### src/rtl/uart_pkg.sv
// Shared UART constants, frame defaults and transmitter state encoding.
// Used by uart_tx today and intended for the matching receiver.
package uart_pkg;

    localparam int unsigned CLK_FREQ_HZ   = 100_000_000;
    localparam int unsigned BAUD          = 115_200;
    localparam int unsigned BAUD_DIV      = CLK_FREQ_HZ / BAUD;

    localparam int unsigned DEF_DATA_BITS = 8;
    localparam int unsigned DEF_STOP_BITS = 1;

    localparam int unsigned STATE_W       = 3;

    typedef enum logic [STATE_W-1:0] {
        ST_IDLE   = 3'd0,
        ST_SYNC   = 3'd1,
        ST_START  = 3'd2,
        ST_DATA   = 3'd3,
        ST_PARITY = 3'd4,
        ST_STOP   = 3'd5
    } tx_state_t;

    // Unused upper bits must be zero so they do not disturb the XOR.
    function automatic logic parity_bit(input logic [7:0] bits, input logic odd);
        return (^bits) ^ odd;
    endfunction

endpackage

### src/rtl/uart_tx.sv
// UART transmitter: takes a word on a valid/ready handshake and shifts it out LSB first,
// one bit per tick_baud period. Define UART_TX_PARITY_EN to insert a parity bit after the data.
module uart_tx
    import uart_pkg::*;
#(
    parameter int unsigned DATA_BITS  = DEF_DATA_BITS,
    parameter int unsigned STOP_BITS  = DEF_STOP_BITS
`ifdef UART_TX_PARITY_EN
    ,
    parameter int unsigned PARITY_ODD = 0
`endif
) (
    input  logic                 clk,
    input  logic                 rst,
    input  logic                 tick_baud,
    input  logic [DATA_BITS-1:0] tx_data,
    input  logic                 tx_valid,
    output logic                 tx_ready,
    output logic                 tx,
    output logic                 tx_busy,
    output logic                 tx_done
);

    localparam int unsigned      IDX_W    = $clog2(DATA_BITS);
    localparam logic [IDX_W-1:0] LAST_IDX = IDX_W'(DATA_BITS - 1);

    tx_state_t            state;
    tx_state_t            state_nxt;
    logic [DATA_BITS-1:0] shift;
    logic [DATA_BITS-1:0] shift_nxt;
    logic [IDX_W-1:0]     bit_idx;
    logic [IDX_W-1:0]     bit_idx_nxt;
    logic                 stop_cnt;
    logic                 stop_cnt_nxt;
    logic                 tx_nxt;
    logic                 ready_nxt;
    logic                 busy_nxt;
    logic                 done_nxt;
`ifdef UART_TX_PARITY_EN
    logic                 par;
    logic                 par_nxt;
`endif

    // State and output registers; reset forces an idle-high line immediately.
    always_ff @(posedge clk or posedge rst) begin
        if (rst) begin
            state    <= ST_IDLE;
            shift    <= '0;
            bit_idx  <= '0;
            stop_cnt <= 1'b0;
            tx       <= 1'b1;
            tx_ready <= 1'b1;
            tx_busy  <= 1'b0;
            tx_done  <= 1'b0;
`ifdef UART_TX_PARITY_EN
            par      <= 1'b0;
`endif
        end else begin
            state    <= state_nxt;
            shift    <= shift_nxt;
            bit_idx  <= bit_idx_nxt;
            stop_cnt <= stop_cnt_nxt;
            tx       <= tx_nxt;
            tx_ready <= ready_nxt;
            tx_busy  <= busy_nxt;
            tx_done  <= done_nxt;
`ifdef UART_TX_PARITY_EN
            par      <= par_nxt;
`endif
        end
    end

    // Next-state and next-output logic.
    always_comb begin
        state_nxt    = state;
        shift_nxt    = shift;
        bit_idx_nxt  = bit_idx;
        stop_cnt_nxt = stop_cnt;
        tx_nxt       = tx;
        done_nxt     = 1'b0;
`ifdef UART_TX_PARITY_EN
        par_nxt      = par;
`endif

        unique case (state)
            ST_IDLE: begin
                tx_nxt = 1'b1;
                // A tick in the handshake cycle is deliberately not acted on.
                if (tx_valid && tx_ready) begin
                    shift_nxt = tx_data;
                    state_nxt = ST_SYNC;
`ifdef UART_TX_PARITY_EN
                    par_nxt   = parity_bit(8'(tx_data), PARITY_ODD != 0);
`endif
                end
            end

            // Wait for a fresh tick so the start bit spans a whole bit period.
            ST_SYNC: begin
                if (tick_baud) begin
                    state_nxt = ST_START;
                    tx_nxt    = 1'b0;
                end
            end

            ST_START: begin
                if (tick_baud) begin
                    state_nxt   = ST_DATA;
                    tx_nxt      = shift[0];
                    bit_idx_nxt = '0;
                end
            end

            ST_DATA: begin
                if (tick_baud) begin
                    if (bit_idx != LAST_IDX) begin
                        shift_nxt   = shift >> 1;
                        tx_nxt      = shift[1];
                        bit_idx_nxt = bit_idx + IDX_W'(1);
                    end else begin
`ifdef UART_TX_PARITY_EN
                        state_nxt    = ST_PARITY;
                        tx_nxt       = par;
`else
                        state_nxt    = ST_STOP;
                        tx_nxt       = 1'b1;
                        stop_cnt_nxt = 1'b0;
`endif
                    end
                end
            end

`ifdef UART_TX_PARITY_EN
            ST_PARITY: begin
                if (tick_baud) begin
                    state_nxt    = ST_STOP;
                    tx_nxt       = 1'b1;
                    stop_cnt_nxt = 1'b0;
                end
            end
`endif

            ST_STOP: begin
                if (tick_baud) begin
                    if (STOP_BITS == 2 && stop_cnt == 1'b0) begin
                        stop_cnt_nxt = 1'b1;
                    end else begin
                        state_nxt = ST_IDLE;
                        done_nxt  = 1'b1;
                    end
                end
            end

            default: begin
                state_nxt = ST_IDLE;
                tx_nxt    = 1'b1;
            end
        endcase

        // Handshake flags follow the registered state so they change with it.
        ready_nxt = (state_nxt == ST_IDLE);
        busy_nxt  = (state_nxt != ST_IDLE);
    end

endmodule

### config.mk
export PLATFORM = ihp-sg13g2
export DESIGN_NAME = uart_tx
export DESIGN_NICKNAME = d
export VERILOG_FILES = /design/src/rtl/uart_pkg.sv /design/src/rtl/uart_tx.sv
export SDC_FILE = /design/constraint.sdc
export NUM_CORES = 1
export LEC_CHECK = 0
export ABC_AREA = 1
export ABC_CLOCK_PERIOD_IN_PS = 1200
export BUFFER_PORTS_ARGS = -buffer_cell sg13g2_buf_2
export CORE_UTILIZATION = 40
export DETAILED_ROUTE_END_ITERATION = 8
export GPL_ROUTABILITY_DRIVEN = 0
export PLACE_DENSITY_LB_ADDON = 0.15
export REMOVE_ABC_BUFFERS = 1
export SLEW_MARGIN = 20
export SYNTH_ARGS = -nofsm -noshare
export SYNTH_HDL_FRONTEND = slang
export SYNTH_SLANG_ARGS = --single-unit
### constraint.sdc
create_clock -name clk -period 1.2 [get_ports clk]
set_input_delay 0.24 -clock clk [delete_from_list [all_inputs] [get_ports clk]]
set_output_delay 0.24 -clock clk [all_outputs]
set_load 0.03 [all_outputs]
==> run summary, run 1 <==
Outcome -> completed
Tcrit/Tclk final -> 0.883
Area share of the largest cell type after synthesis -> 0.500
Die ar. -> 10300 um2
Crit Path Class -> flip-flop to flip-flop
Sequential area share after synthesis -> 0.500
Utilization after layout -> 0.473
CP endpoint kind -> flip-flop
Pins over their fanout limit -> 0
Overall power -> 1.92 mW
Top post-synthesis cells by count -> nand2_1 (39), dfrbpq_1 (18), inv_1 (17)
Routed wire length per instance -> 18.7 um
Nets -> 169
Antenna violations before repair -> 0
Cts hold-fix bufs -> 0
Synth unique cells -> 19
Gr usage total -> 0.0446
Fin Hold WS -> 0.283 ns
Total negative slack -> 0 ns
Initial DRT Pass Iterations -> 4
CP Max Fanout -> 8
Post-synth top area cell -> dfrbpq_1
Slew HR -> 0.915
Worst Setup Slack post-DPL -> 0.146 ns
Clk slew on worst S/H paths -> 0.06 ns
Ys flop type -> dfrbpq_1
Clk sinks -> 18
Skew final -> 0.00789 ns
Initial cell density of the core -> 0.418
Overflow after GRT -> 0
Most frequent cell after synthesis -> nand2_1
Startpoint types -> flip-flop
First-pass GRT wire length -> 5070 um
DP HPWL -> 2300 um
Post-CTS setup buffers -> 0
Detailed Route WL -> 2940 um
Setup WS post-layout -> 0.141 ns
Synth Instances -> 130
Syn Std Cell Area -> 1770 um2
Die height -> 101 um
Vias in the first global route -> 911
Die width -> 101 um
Root buffer cell -> buf_2
Transition time of the tightest slew-check pin -> 0.213 ns
Hold crit path type -> input pin to flip-flop
Layout cell share with drive strength beyond 1 -> 0.159
CTS Buf Count -> 5
Antenna-violating nets left -> 0
Leakage -> 145 nW
Post-DR vias/cell -> 5.34
Largest net degree at the start of global routing -> 9
Yosys warnings -> 1
Buffers on Ports -> 15
DR iter-0 viols -> 32
N_taps -> 0
Mean Syn Cell Area -> 13.6 um2
Longest Clk Path Bufs -> 2
Final Hold Fails -> 0
TritonCTS clock tree -> built
Antenna diodes -> 0
Flip-flop and latch area -> 882 um2
Fin crit period -> 1.06 ns
Post-CTS sizing -> 0
Residual DRC -> 0
Setup violations, final -> 0
Vias -> 839
Synth-to-layout area growth -> 13.2%
Multi-input gate area -> 738 um2
Pwr Density -> 964 nW/um2
Core Area -> 4230 um2
Skew-Pair Late Insertion Delay -> 0.19 ns
Area contributors post-synth -> dfrbpq_1 (50%), nand2_1 (16%), nand3_1 (7.7%)
Worst Path Required -> 1.28 ns
Max H-tree Level -> 2
Yosys reg bits -> 18
Max-Cap Viols -> 0
RSZ-0062 raised after global routing -> false
Fin. max-slew vios -> 0
Row count -> 17
Fmax -> 944 MHz
FILL cells -> 272
Ports -> 16
Worst ir drop on vdd -> 8640 uV
Worst path arrival time -> 1.13 ns
layout by cell type, fill, tap and decap left out, types with 2 or more instances in the layout:
master / instances
nand2_2: 2
dfrbpq_1: 18
a22oi_1: 2
o21ai_1: 7
buf_2: 20
a21oi_1: 2
nor2_1: 14
nand2_1: 39
nor3_1: 2
inv_1: 19
nand3_1: 15
nor2b_1: 2
buf_1: 8
stage by stage:
step / area (um2) / instances
6_report: 2000 / 157
5_1_grt: 2000 / 157
4_1_cts: 2000 / 157
3_5_place_dp: 1940 / 150
3_3_place_gp: 1940 / 150
2_1_floorplan: 1720 / 126
cell families (layout without fill, tap and decap cells):
| group | after synthesis | count (layout) | share of synthesized area |
|---|---|---|---|
| AOI/OAI and AO/OA | 11 | 11 | 0.0585 |
| xor gates and xnor gates | 1 | 1 | 0.00822 |
| buffers and inverters | 22 | 49 | 0.0822 |
| DFF | 18 | 18 | 0.500 |
| and+or+nand+nor | 78 | 78 | 0.352 |
worst max-delay path, stage by stage, from the launching register on:
cell	delay, ns
dfrbpq_1	0.24
inv_4	0.04
nand3_1	0.15
buf_1	0.15
buf_1	0.15
o21ai_1	0.12
nand2_1	0.07
nand2_1	0.04
per-layer routing:
layer | track usage | wire length, um
Metal3 | 0.0702 | 1280
Metal2 | 0.114 | 1630
Metal5 | 0 | 0
Metal4 | 0 | 26
flip-flops by register name, summed over array words and instances (netlist names):
signal and cells:
state 3, tx 1, tx_busy 1, tx_ready 1
bit_idx 3, shift 8, tx_done 1
final cells by class:
class                           count  share of cell area
Clock buffer                        5              0.0227
Multi-Input combinational cell     90               0.370
Timing Repair Buffer               24               0.109
Sequential cell                    18               0.441
Inverter                           18              0.0518
Clock inverter                      2             0.00545
path summary, 6_finish.rpt:
check,start,endpoint,slack [ns],cells after the start
worst max-delay path,state[2],shift[3],0.14,7
worst min-delay path,tx_data[7],shift[7],0.28,4
worst max register to register,state[2],shift[3],0.14,7
worst min register to register,tx,tx,0.30,2
max in group asynchronous,rst,shift[1],0.59,3
min in group asynchronous,rst,bit_idx[2],0.42,2
power by group:
group | internal [mW] | switching [mW]
Sequential | 1.11 | 0.0808
Combinational | 0.200 | 0.309
Clock | 0.0879 | 0.134
Note: power is estimated with default switching activity, not from simulation.
==> run 2: changes to the inputs <==
--- a/config.mk
+++ b/config.mk
@@ -5,11 +5,11 @@
 export SDC_FILE = /design/constraint.sdc
 export NUM_CORES = 1
 export LEC_CHECK = 0
-export ABC_AREA = 1
 export ABC_CLOCK_PERIOD_IN_PS = 1200
 export BUFFER_PORTS_ARGS = -buffer_cell sg13g2_buf_2
-export CORE_UTILIZATION = 40
+export CORE_AREA = 18 18 81 84
 export DETAILED_ROUTE_END_ITERATION = 8
+export DIE_AREA = 0 0 99 102
 export GPL_ROUTABILITY_DRIVEN = 0
 export PLACE_DENSITY_LB_ADDON = 0.15
 export REMOVE_ABC_BUFFERS = 1
==> run summary, run 2 <==
Skew-Pair Late Insertion Delay -> 0.19 ns (about the same)
Routed wire length per instance -> 22.0 um (was 18.7 um)
Worst Path Required -> 1.27 ns (was 1.28 ns)
Synth-to-layout area growth -> 10.1% (was 13.2%)
Clock power share -> 0.098 (was 0.115)
Delay-heaviest family, CP -> simple AND/OR/NAND/NOR gates (was buffers and inverters)
Net Switching -> 0.574 mW (was 0.525 mW)
Slew HR -> 0.906 (was 0.915)
Multi-input gate area -> 700 um2 (was 738 um2)
Synth unique cells -> 24 (was 19)
Leading cell type in the layout, fill and taps excluded -> buf_2 (was nand2_1)
Post-CTS setup buffers -> 0 (unchanged)
Largest register FFs -> 8 (unchanged)
Largest net degree at the start of global routing -> 9 (unchanged)
Detailed Route WL -> 2510 um (was 2940 um)
Switching portion of total power -> 0.255 (was 0.273)
Worst ir drop on vdd -> 9780 uV (was 8640 uV)
Pins over their fanout limit -> 0 (unchanged)
CP endpoint kind -> flip-flop (unchanged)
Reg power frac -> 0.560 (was 0.620)
Worst path arrival time -> 1.17 ns (was 1.13 ns)
Largest register by flop count -> shift (unchanged)
Overflow after GRT -> 0 (unchanged)
Residual DRC -> 0 (unchanged)
Layout cell share with drive strength beyond 1 -> 0.246 (was 0.159)
Die ar. -> 10100 um2 (was 10300 um2)
Crit Path Class -> flip-flop to flip-flop (unchanged)
Antenna violations before repair -> 0 (unchanged)
Most common cell on crit path -> mux2_1
Root buffer cell -> buf_2 (unchanged)
Ys flop type -> dfrbpq_1 (unchanged)
Fin crit period -> 1.09 ns (was 1.06 ns)
Initial DRT Pass Iterations -> 4 (unchanged)
Antenna-violating nets left -> 0 (unchanged)
R2R Setup Slk -> 0.11 ns (was 0.14 ns)
Buffers on Ports -> 15 (unchanged)
Transition time of the tightest slew-check pin -> 0.235 ns (was 0.213 ns)
Worst-path cell chain -> and2_2 -> nor2b_1 -> buf_4 -> mux2_1 -> mux2_1 (was inv_4 -> nand3_1 -> buf_1 -> buf_1 -> o21ai_1 -> nand2_1 -> nand2_1)
Skew final -> 0.0108 ns (was 0.00789 ns)
FILL cells -> 250 (was 272)
Die height -> 102 um (was 101 um)
Fin. max-slew vios -> 0 (unchanged)
Fmax -> 914 MHz (was 944 MHz)
Final Hold Fails -> 0 (unchanged)
Most frequent cell after synthesis -> dfrbpq_1 (was nand2_1)
N_taps -> 0 (unchanged)
Max H-tree Level -> 2 (unchanged)
Overall power -> 2.25 mW (was 1.92 mW)
Biggest regs -> shift: 8 flops, bit_idx: 3 flops, state: 3 flops (unchanged)
Cts hold-fix bufs -> 0 (unchanged)
Buf+Inv Stages, Crit Path -> 1 (was 3)
RSZ-0062 raised after global routing -> false (unchanged)
DP HPWL -> 1950 um (was 2300 um)
Critical path's slowest cell -> dfrbpq_1 (unchanged)
Synth Instances -> 88 (was 130)
Leakage -> 139 nW (was 145 nW)
Tcrit/Tclk final -> 0.912 (was 0.883)
Max-Cap Viols -> 0 (unchanged)
Mean Syn Cell Area -> 19.4 um2 (was 13.6 um2)
Worst Setup Slack post-DPL -> 0.107 ns (was 0.146 ns)
Int Pwr -> 1.68 mW (was 1.40 mW)
CTS Buf Count -> 5 (unchanged)
Post-CTS sizing -> 0 (unchanged)
Syn Std Cell Area -> 1710 um2 (was 1770 um2)
Setup violations, final -> 0 (unchanged)
Pwr Density -> 1200 nW/um2 (was 964 nW/um2)
Antenna diodes -> 0 (unchanged)
Startpoint types -> flip-flop (unchanged)
Comb pwr share -> 0.342 (was 0.265)
Dpl cells -> 107 (was 150)
Flip-flop and latch area -> 882 um2 (unchanged)
Clk slew on worst S/H paths -> 0.05 ns (was 0.06 ns)
Core Area -> 4010 um2 (was 4230 um2)
Commonest cells after routing, fill and taps aside -> buf_2 (21), dfrbpq_1 (18), mux2_1 (15) (was nand2_1 (39), buf_2 (20), inv_1 (19))
Post-DR vias/cell -> 5.70 (was 5.34)
Non-Filler Instances -> 114 (was 157)
Setup WS post-layout -> 0.106 ns (was 0.141 ns)
Yosys warnings -> 1 (unchanged)
Gr usage total -> 0.0396 (was 0.0446)
Clk sinks -> 18 (unchanged)
Initial cell density of the core -> 0.427 (was 0.418)
DR iter-0 viols -> 35 (was 32)
Hold crit path type -> input pin to flip-flop (unchanged)
Die width -> 99 um (was 101 um)
Yosys reg bits -> 18 (unchanged)
TritonCTS clock tree -> built (unchanged)
Outcome -> completed (unchanged)
CP max stage delay -> 0.24 ns (about the same)
Row count -> 17 (unchanged)
Post-synth top area cell -> dfrbpq_1 (unchanged)
Sequential area share after synthesis -> 0.515 (was 0.500)
First-pass GRT wire length -> 4160 um (was 5070 um)
Vias -> 650 (was 839)
Nets -> 126 (was 169)
Longest Clk Path Bufs -> 2 (unchanged)
Area share of the largest cell type after synthesis -> 0.515 (was 0.500)
CP Max Fanout -> 8 (unchanged)
Vias in the first global route -> 681 (was 911)
Area contributors post-synth -> dfrbpq_1 (52%), mux2_1 (16%), o21ai_1 (4.2%) (was dfrbpq_1 (50%), nand2_1 (16%), nand3_1 (7.7%))
Ports -> 16 (unchanged)
Top post-synthesis cells by count -> dfrbpq_1 (18), mux2_1 (15), o21ai_1 (8) (was nand2_1 (39), dfrbpq_1 (18), inv_1 (17))
run 2: final timing paths:
check,from,to,cells past startpoint
setup / recovery,state[0],shift[1],5
max in group asynchronous,rst,shift[4],3
hold reg to reg,bit_idx[1],bit_idx[1],2
min in group asynchronous,rst,state[1],2
hold / removal,tx_valid,tx_ready,3
setup reg to reg,state[0],shift[1],5
run 2: cells by family (layout without fill, tap and decap cells):
family	count (synthesis)	count (layout)	share of synthesized area
buffers and inverters	11	37	0.0753
AO/OA/AOI/OAI	18	18	0.101
AND/OR/NAND/NOR	26	26	0.150
flip-flops	18	18	0.515
multiplexers	15	15	0.159
run 2: metal layers:
| metal | vias to the layer above | global-route usage | routed length [um] |
|---|---|---|---|
| Metal5 | - | 0 | 0 |
| Metal1 | 369 | - | - |
| Metal3 | 2 | 0.0621 | 1090 |
| Metal4 | 0 | 0 | 4 |
| Metal2 | 279 | 0.100 | 1420 |
run 2: layout make-up:
| type | count | area share |
|---|---|---|
| flip-flops and latches | 18 | 0.468 |
| repair buffers | 25 | 0.116 |
| inverters | 5 | 0.0145 |
| clock buffers | 5 | 0.0241 |
| multi-input cells | 59 | 0.372 |
| clock inverters | 2 | 0.00578 |
run 2: per-stage QoR:
| step | setup TNS (ns) | hold slack [ns] | util | instance area, um2 |
|---|---|---|---|---|
| 2_1_floorplan | -0.330 | 0.270 | - | 1610 |
| 3_3_place_gp | 0 | 0.284 | 0.456 | 1830 |
| 3_5_place_dp | 0 | 0.288 | 0.456 | 1830 |
| 4_1_cts | 0 | 0.224 | 0.470 | 1880 |
| 5_1_grt | 0 | 0.210 | 0.470 | 1880 |
| 6_report | 0 | 0.234 | 0.470 | 1880 |
run 2: power groups by stage:
stage	Sequential, mW	Combinational (mW)	Clock [mW]
4_1_cts	1.27	0.783	0.229
3_3_place_gp	1.28	0.766	0
2_1_floorplan	1.28	0.564	0
5_1_grt	1.28	0.853	0.257
3_5_place_dp	1.28	0.777	0
6_report	1.26	0.771	0.220
run 2: worst min-delay path, stage by stage:
cell and delay [ns]:
buf_2 0.06, nand2_2 0.05, nand2_1 0.04
==> run 3: changes to the inputs <==
--- a/config.mk
+++ b/config.mk
@@ -7,11 +7,12 @@
 export LEC_CHECK = 0
 export ABC_CLOCK_PERIOD_IN_PS = 1200
 export BUFFER_PORTS_ARGS = -buffer_cell sg13g2_buf_2
+export CAP_MARGIN = 10
 export CORE_AREA = 18 18 81 84
 export DETAILED_ROUTE_END_ITERATION = 8
 export DIE_AREA = 0 0 99 102
 export GPL_ROUTABILITY_DRIVEN = 0
-export PLACE_DENSITY_LB_ADDON = 0.15
+export PLACE_DENSITY = 0.65
 export REMOVE_ABC_BUFFERS = 1
 export SLEW_MARGIN = 20
 export SYNTH_ARGS = -nofsm -noshare
==> run summary, run 3 (same netlist as run 2, synthesis figures left out) <==
Fin crit period -> 1.08 ns (was 1.09 ns)
Residual DRC -> 0 (unchanged)
Row count -> 17 (unchanged)
Int Pwr -> 1.70 mW (was 1.68 mW)
Antenna diodes -> 0 (unchanged)
Routed wire length per instance -> 21.1 um (was 22.0 um)
Fin. max-slew vios -> 0 (unchanged)
Worst r2r src -> state[0] (unchanged)
Pins over their fanout limit -> 0 (unchanged)
First-pass GRT wire length -> 3970 um (was 4160 um)
Antenna-violating nets left -> 0 (unchanged)
Largest register FFs -> 8 (unchanged)
Leading cell type in the layout, fill and taps excluded -> buf_2 (unchanged)
Startpoint types -> flip-flop (unchanged)
DP HPWL -> 1880 um (was 1950 um)
Hold EP -> tx_ready (unchanged)
Synth-to-layout area growth -> 10.6% (was 10.1%)
Commonest cells after routing, fill and taps aside -> buf_2 (21), dfrbpq_1 (18), mux2_1 (15) (unchanged)
Leakage -> 141 nW (was 139 nW)
Largest net degree at the start of global routing -> 9 (unchanged)
CP endpoint kind -> flip-flop (unchanged)
Buffers on Ports -> 15 (unchanged)
Vias -> 624 (was 650)
Biggest regs -> shift: 8 flops, bit_idx: 3 flops, state: 3 flops (unchanged)
Core Area -> 4010 um2 (unchanged)
Overflow after GRT -> 0 (unchanged)
Max H-tree Level -> 2 (unchanged)
Worst path arrival time -> 1.15 ns (was 1.17 ns)
Clock power share -> 0.095 (was 0.098)
Longest Clk Path Bufs -> 2 (unchanged)
Antenna violations before repair -> 0 (unchanged)
Clk slew on worst S/H paths -> 0.06 ns (was 0.05 ns)
Outcome -> completed (unchanged)
Crit Path Class -> flip-flop to flip-flop (unchanged)
Net Switching -> 0.573 mW (was 0.574 mW)
Final Hold Fails -> 0 (unchanged)
Setup WS post-layout -> 0.125 ns (was 0.106 ns)
Worst Setup Slack post-DPL -> 0.129 ns (was 0.107 ns)
Ports -> 16 (unchanged)
Hold crit path type -> input pin to flip-flop (unchanged)
Min-delay src -> tx_valid (unchanged)
Initial cell density of the core -> 0.427 (unchanged)
Worst Path Required -> 1.27 ns (about the same)
Max-Cap Viols -> 0 (unchanged)
Layout cell share with drive strength beyond 1 -> 0.246 (unchanged)
Switching portion of total power -> 0.252 (was 0.255)
CP Max Fanout -> 8 (unchanged)
Transition time of the tightest slew-check pin -> 0.227 ns (was 0.235 ns)
Vias in the first global route -> 674 (was 681)
Nets -> 126 (unchanged)
Worst Setup SP -> state[0] (unchanged)
Root buffer cell -> buf_2 (unchanged)
DR iter-0 viols -> 41 (was 35)
Detailed Route WL -> 2410 um (was 2510 um)
Clk sinks -> 18 (unchanged)
Comb pwr share -> 0.353 (was 0.342)
Post-CTS sizing -> 0 (unchanged)
R2R Setup Slk -> 0.12 ns (was 0.11 ns)
N_taps -> 0 (unchanged)
Worst r2r path cells -> 6 (was 5)
Overall power -> 2.27 mW (was 2.25 mW)
Worst ir drop on vdd -> 7550 uV (was 9780 uV)
Reg2reg end -> shift[2] (was shift[1])
Die width -> 99 um (unchanged)
RSZ-0062 raised after global routing -> false (unchanged)
Setup violations, final -> 0 (unchanged)
Cts hold-fix bufs -> 0 (unchanged)
Gr usage total -> 0.0370 (was 0.0396)
Die ar. -> 10100 um2 (unchanged)
Largest register by flop count -> shift (unchanged)
Post-CTS setup buffers -> 0 (unchanged)
Skew-Pair Late Insertion Delay -> 0.19 ns (about the same)
TritonCTS clock tree -> built (unchanged)
Tcrit/Tclk final -> 0.896 (was 0.912)
Slew HR -> 0.910 (was 0.906)
Post-DR vias/cell -> 5.47 (was 5.70)
Worst hold stages -> 3 (unchanged)
Fmax -> 930 MHz (was 914 MHz)
Initial DRT Pass Iterations -> 4 (unchanged)
CTS Buf Count -> 5 (unchanged)
Skew final -> 0.00974 ns (was 0.0108 ns)
Pwr Density -> 1200 nW/um2 (about the same)
Reg power frac -> 0.552 (was 0.560)
Die height -> 102 um (unchanged)
-- run 3: cell types whose count changed in the layout (fill, tap and decap cells not counted) --
cell / before / now
buf_4: 1 / 0
buf_8: 0 / 1
-- run 3: layout make-up --
class	count	area, um2
Fill cell	243	2120
Sequential cell	18	882
Multi-Input combinational cell	59	700
Timing Repair Buffer	25	227
Clock buffer	5	45.4
Inverter	5	27.2
Clock inverter	2	10.9
-- run 3: how the worst max path moves through the flow --
| stage | end | cells after the start |
|---|---|---|
| final | shift[2] | 6 |
| after global routing | shift[2] | 6 |
| after CTS | shift[2] | 6 |
| after detailed placement | shift[7] | 6 |
| after global placement | shift[2] | 5 |
| after floorplan | shift[0] | 4 |
-- run 3: worst max-delay path, cell delays in order, from the launching register on --
cell and delay [ns]:
dfrbpq_1 0.20, buf_1 0.11, nor4_2 0.15, nand2_2 0.11, o21ai_1 0.05, buf_2 0.16, mux2_1 0.18
-- run 3: power by group through the flow --
stage                     Clock (mW)  Combinational (mW)  Sequential, mW
after floorplan                    0               0.564            1.28
after global placement             0               0.800            1.27
after detailed placement           0               0.808            1.27
after CTS                      0.221               0.810            1.26
after global routing           0.246               0.876            1.28
final                          0.215               0.802            1.25
-- run 3: metrics by stage --
step                hold slack (ns)  TNS, ns   util  instance area (um2)  instances
global route                  0.222        0  0.472                 1890        114
detailed placement            0.293        0  0.458                 1840        107
CTS                           0.223        0  0.472                 1890        114
finish                        0.228        0  0.472                 1890        114
global placement              0.284        0  0.458                 1840        107
floorplan                     0.270   -0.330      -                 1610         82
-- run 3: routing by layer --
metal | up-vias | global-route usage | wire, um
Metal2 | 250 | 0.101 | 1460
Metal5 | - | 0 | 0
Metal4 | 0 | 0 | 48
Metal3 | 9 | 0.0524 | 898
Metal1 | 365 | - | -
